**src/rtl/mag_pow_gen.sv**
```systemverilog
// Magnitude-power basis generator: streams |x| and emits the aligned power vector
// |x|^0 .. |x|^(NPOW-1) in unsigned Q1.(W-1), saturating instead of wrapping.
module mag_pow_gen #(
  parameter int W    = 20,
  parameter int NPOW = 5
) (
  input  logic                clk,
  input  logic                rst,
  input  logic [W-1:0]        mag_in,
  input  logic                mag_valid,
  input  logic                sat_clr,
  output logic [NPOW*W-1:0]   pow_out,
  output logic                pow_valid,
  output logic [NPOW-1:0]     sat_flag
);

  // Chain depth: one register per product, at least one stage even when NPOW=2.
  localparam int D = (NPOW - 2 > 1) ? (NPOW - 2) : 1;
  localparam logic [W-1:0] UNITY = {1'b0, {(W-1){1'b1}}};
  localparam logic [W-1:0] MAXV  = '1;

  // Q1.(W-1) product with round-half-up; returns {sat_event, result}.
  function automatic logic [W:0] mul_sat(input logic [W-1:0] a, input logic [W-1:0] b);
    logic [2*W-1:0] full;
    logic [W:0]     r;
    full = {{W{1'b0}}, a} * {{W{1'b0}}, b};
    r    = {1'b0, full[2*W-2:W-1]} + {{W{1'b0}}, full[W-2]};
    if (full[2*W-1] || r[W]) return {1'b1, MAXV};
    return {1'b0, r[W-1:0]};
  endfunction

  for (genvar s = 1; s <= D; s++) begin : g_stage
    logic [W-1:0]    p     [1:NPOW-1];
    logic [NPOW-1:0] sat;
    logic            v;
    logic [W-1:0]    in_p  [1:NPOW-1];
    logic [NPOW-1:0] in_sat;
    logic            in_v;

    if (s == 1) begin : g_first
      always_comb begin
        in_p    = '{default: '0};
        in_p[1] = mag_in;
        in_sat  = '0;
        in_v    = mag_valid;
      end
    end else begin : g_chain
      assign in_p   = g_stage[s-1].p;
      assign in_sat = g_stage[s-1].sat;
      assign in_v   = g_stage[s-1].v;
    end

    // Stage s forms p(s+1) from the previous power and the matching delayed p1;
    // every other slice just moves one register further down the chain.
    always_ff @(posedge clk or posedge rst) begin
      if (rst) begin
        for (int k = 1; k < NPOW; k++) p[k] <= '0;
        sat <= '0;
        v   <= 1'b0;
      end else begin
        v   <= in_v;
        sat <= in_sat;
        for (int k = 1; k < NPOW; k++) p[k] <= in_p[k];
        for (int k = 2; k < NPOW; k++)
          if (k == s + 1) {sat[k], p[k]} <= mul_sat(in_p[k-1], in_p[1]);
      end
    end
  end

  logic [W-1:0]    last_p [1:NPOW-1];
  logic [NPOW-1:0] last_sat;
  logic            last_v;

  assign last_p   = g_stage[D].p;
  assign last_sat = g_stage[D].sat;
  assign last_v   = g_stage[D].v;

  // Output register: slices are zeroed on bubbles; a new saturation beats a clear.
  always_ff @(posedge clk or posedge rst) begin
    if (rst) begin
      pow_out   <= '0;
      pow_valid <= 1'b0;
      sat_flag  <= '0;
    end else begin
      pow_valid <= last_v;
      pow_out   <= '0;
      if (last_v) begin
        pow_out[W-1:0] <= UNITY;
        for (int k = 1; k < NPOW; k++) pow_out[k*W +: W] <= last_p[k];
      end
      sat_flag <= (sat_clr ? '0 : sat_flag) | (last_v ? last_sat : '0);
    end
  end

endmodule

```
**config.mk**
```make
export PLATFORM = asap7
export DESIGN_NAME = mag_pow_gen
export DESIGN_NICKNAME = d
export VERILOG_FILES = /design/src/rtl/mag_pow_gen.sv
export SDC_FILE = /design/constraint.sdc
export NUM_CORES = 2
export LEC_CHECK = 0
export ABC_AREA = 1
export BUFFER_PORTS_ARGS = -buffer_cell BUFx3_ASAP7_75t_R
export CORE_UTILIZATION = 35
export CORNER = TC
export CTS_CLUSTER_SIZE = 20
export DETAILED_ROUTE_END_ITERATION = 10
export PLACE_DENSITY = 0.62
export SKIP_CTS_REPAIR_TIMING = 1
export SYNTH_ARGS = -nofsm -noshare
export SYNTH_HDL_FRONTEND = slang
export SYNTH_SLANG_ARGS = --single-unit
```
**constraint.sdc**
```tcl
# times in ps, capacitances in fF
create_clock -name clk -period 1470 [get_ports clk]
set_input_delay 147 -clock clk [delete_from_list [all_inputs] [get_ports clk]]
set_output_delay 147 -clock clk [all_outputs]
set_load 1 [all_outputs]
```
==> flow_summary_export.csv <==
group,metric,value,unit
logic_synthesis,synth_top_area_share,0.239,
setup_path,slowest_stage,"DFFASRHQNx1",
detailed_routing,routed_wl,14100,um
place,port_buffers,126,
timing,fin_crit,1196,ps
clock_tree,clk_pin_slew,16,ps
place,dpl_cell_area,717,um^2
logic_synthesis,synthCells,6227,
detailed_routing,firstDrtPassIters,6,
floorplan,die-area,2170,um^2
clock_tree,tritoncts,"done",
detailed_routing,drc,0,
setup_path,reg2reg_from,"g_stage[2].p[62]$_DFF_PP0_",
place,gp_congestion,0.584,
timing,rsz0062_at_grt,"no",
timing,finalSetupViolCount,0,
clock_tree,htree_levels,1,
timing,hold_violations,0,
setup_path,crit_fanout,16,
logic_synthesis,syn_area_per_cell,0.111,um^2
clock_tree,insertion_delay,87,ps
timing,drv_slew,0,
grt,grt_max_degree,87,
place,pre_cts_ws,205,ps
detailed_routing,drtIter0Drc,972,
grt,grt_pass1_vias,44400,
logic_synthesis,yosys.area.top_type,"FAx1",
grt,gr-total-overflow,0,
detailed_routing,wire_per_inst,2.04,um
clock_tree,cts_sinks,273,
setup_path,crit_path_end,"g_stage[3].p[2]$_DFF_PP0_",
setup_path,worst_ep_arrival_time,1268,ps
detailed_routing,viasPerCell,6.48,
setup_path,reg2reg_depth,30,
detailed_routing,num_vias,44800,
place,placed_cells,6871,
clock_tree,cts_root_buf,"BUFx16f",
timing,setup_tns,0,ps
logic_synthesis,ys_seq_area_frac,0.149,
detailed_routing,antenna_left,0,
logic_synthesis,async_reset_ff_frac,1.00,
min_path,hold_depth,1,
floorplan,start_util,0.352,
grt,grt_pass1_wl,22900,um
final_layout,syn_to_final_growth,4.95,%
logic_synthesis,yosysWarnings,1,
setup_path,slowest_delay,115,ps
logic_synthesis,synth_common_cells,"1799 x INVx1, 1051 x NOR2x1, 812 x FAx1",
final_layout,final_cell_area,728,um^2
place,dp_hpwl,11900,um
min_path,holdCritPathClass,"flop to flop",
timing,maxSlewHeadroom,0.160,
clock_tree,clockBufferDepth,3,
setup_path,required,1542,ps
timing,worstMarginPinSlew,269,ps
final_layout,drive_gt1_frac,0.204,
final_layout,final_cells,6903,
setup_path,crit_cells,30,
run,maxCapViolCount,0,
grt,grt_use_total,0.0807,
setup_path,r2r_slack,274,ps
timing,post-route-period-util,0.813,
clock_tree,cts_made_buffers,20,
setup_path,worst-path-buf-inv,9,
final_layout,layout.nets,7318,
floorplan,num_io_pins,130,
logic_synthesis,yosysMostFrequentCell,"INVx1",
floorplan,fp.dieH,46.5,um
timing,fin_skew,12.9,ps
timing,setup_ws,274,ps
setup_path,cp-startpoint,"g_stage[2].p[62]$_DFF_PP0_",
floorplan,fp.dieW,46.5,um
logic_synthesis,synth.ff_latch_count,273,
logic_synthesis,synth.area.top_cells,"FAx1 24%, DFFASRHQNx1 15%, NOR2x1 13%",
setup_path,worst_r2r_endpoint,"g_stage[3].p[2]$_DFF_PP0_",
setup_path,start_kind,"flop",
setup_path,critPathCaptureType,"flop",
setup_path,crit_type,"flop to flop",
setup_path,cp_top_family,"adder cells",
logic_synthesis,synth_cell_types,45,
logic_synthesis,synth_flop_cell,"DFFASRHQNx1",
final_layout,diodes,0,
floorplan,rows,164,
run_status,status,"finished, final reports clean",
logic_synthesis,synth.cell_area,694,um^2
timing,timing.fmax,836,MHz
floorplan,core-area,1970,um^2
[sequential cells by signal, summed over array words and instances, names as in the netlist]
register and cells:
g_stage.p 180, pow_out 81, sat_flag 3, g_stage.v 3, g_stage.sat 6
[cells by family (layout without fill, tap and decap cells)]
kind of cell | after synthesis | count (layout) | synth area share
buffers and inverters | 2064 | 2055 | 0.143
AND/OR/NAND/NOR | 1939 | 1939 | 0.251
adder cells (fa/ha/maj) | 828 | 828 | 0.242
AO/OA/AOI/OAI | 571 | 571 | 0.0882
XOR/XNOR | 550 | 550 | 0.127
flip-flops | 273 | 273 | 0.149
other | 2 | 276 | 0.000126
[area by class of cell]
cell class	instances	area [um^2]
Tie cell	276	12.1
Inverter	1810	79.4
Fill cell	9630	1240
Clock buffer	23	8.75
Clock inverter	9	2.32
Multi-Input combinational cell	3888	491
Timing Repair Buffer	213	19.0
Sequential cell	273	103
Tap cell	411	12.0
[metrics by stage]
step	hold slack, ps	utilization
floorplan	46.6	-
global placement	47.0	0.364
detailed placement	47.1	0.364
CTS	36.2	0.370
global route	39.1	0.370
finish	39.2	0.370
[routing by layer]
| layer | wire [um] | GRT usage |
|---|---|---|
| M4 | 1330 | 0.0123 |
| M6 | 0 | 0 |
| M3 | 7710 | 0.184 |
| M7 | 0 | 0 |
| M5 | 188 | 0.00698 |
| M2 | 4860 | 0.185 |
[how the worst min path moves through the flow]
stage                                            from                          end  slack (ps)
after global placement         g_stage[2].v$_DFF_PP0_       g_stage[3].v$_DFF_PP0_          47
final                      g_stage[2].p[41]$_DFF_PP0_   g_stage[3].p[41]$_DFF_PP0_          39
after detailed placement   g_stage[2].p[55]$_DFF_PP0_   g_stage[3].p[55]$_DFF_PP0_          47
after CTS                  g_stage[3].p[44]$_DFF_PP0_        pow_out[44]$_DFF_PP0_          36
after floorplan           g_stage[1].sat[2]$_DFF_PP0_  g_stage[2].sat[2]$_DFF_PP0_          47
after global routing        g_stage[3].p[3]$_DFF_PP0_        pow_out[83]$_DFF_PP0_          39
[placed cells by master (no fill, tap or decap), types with 3 or more instances in the layout]
cell and count:
NAND2x1 262, OAI21x1 107, NOR2x2 9, AOI21x1 119, AND3x1 103, INVx2 10, INVx1 1798, INVx4 4
NAND2x2 10, TIEHIx1 273, BUFx16f 3, NOR3x1 16, OA211x2 8, TIELOx1 3, FAx1 812, MAJx2 16
AO221x1 7, OA21x2 42, OAI22x1 5, NOR2x1 1051, OR2x2 13, BUFx24 17, AO32x1 64, OR3x1 24
XOR2x2 462, DFFASRHQNx1 273, AO22x1 11, AND2x2 416, AO21x1 197, BUFx3 209, BUFx10 3, AOI22x1 6
OR4x1 4, NAND3x1 25, XNOR2x2 87
Power is not shown: default switching activity piles up to over one toggle a cycle in this logic, so the estimate is an artifact.
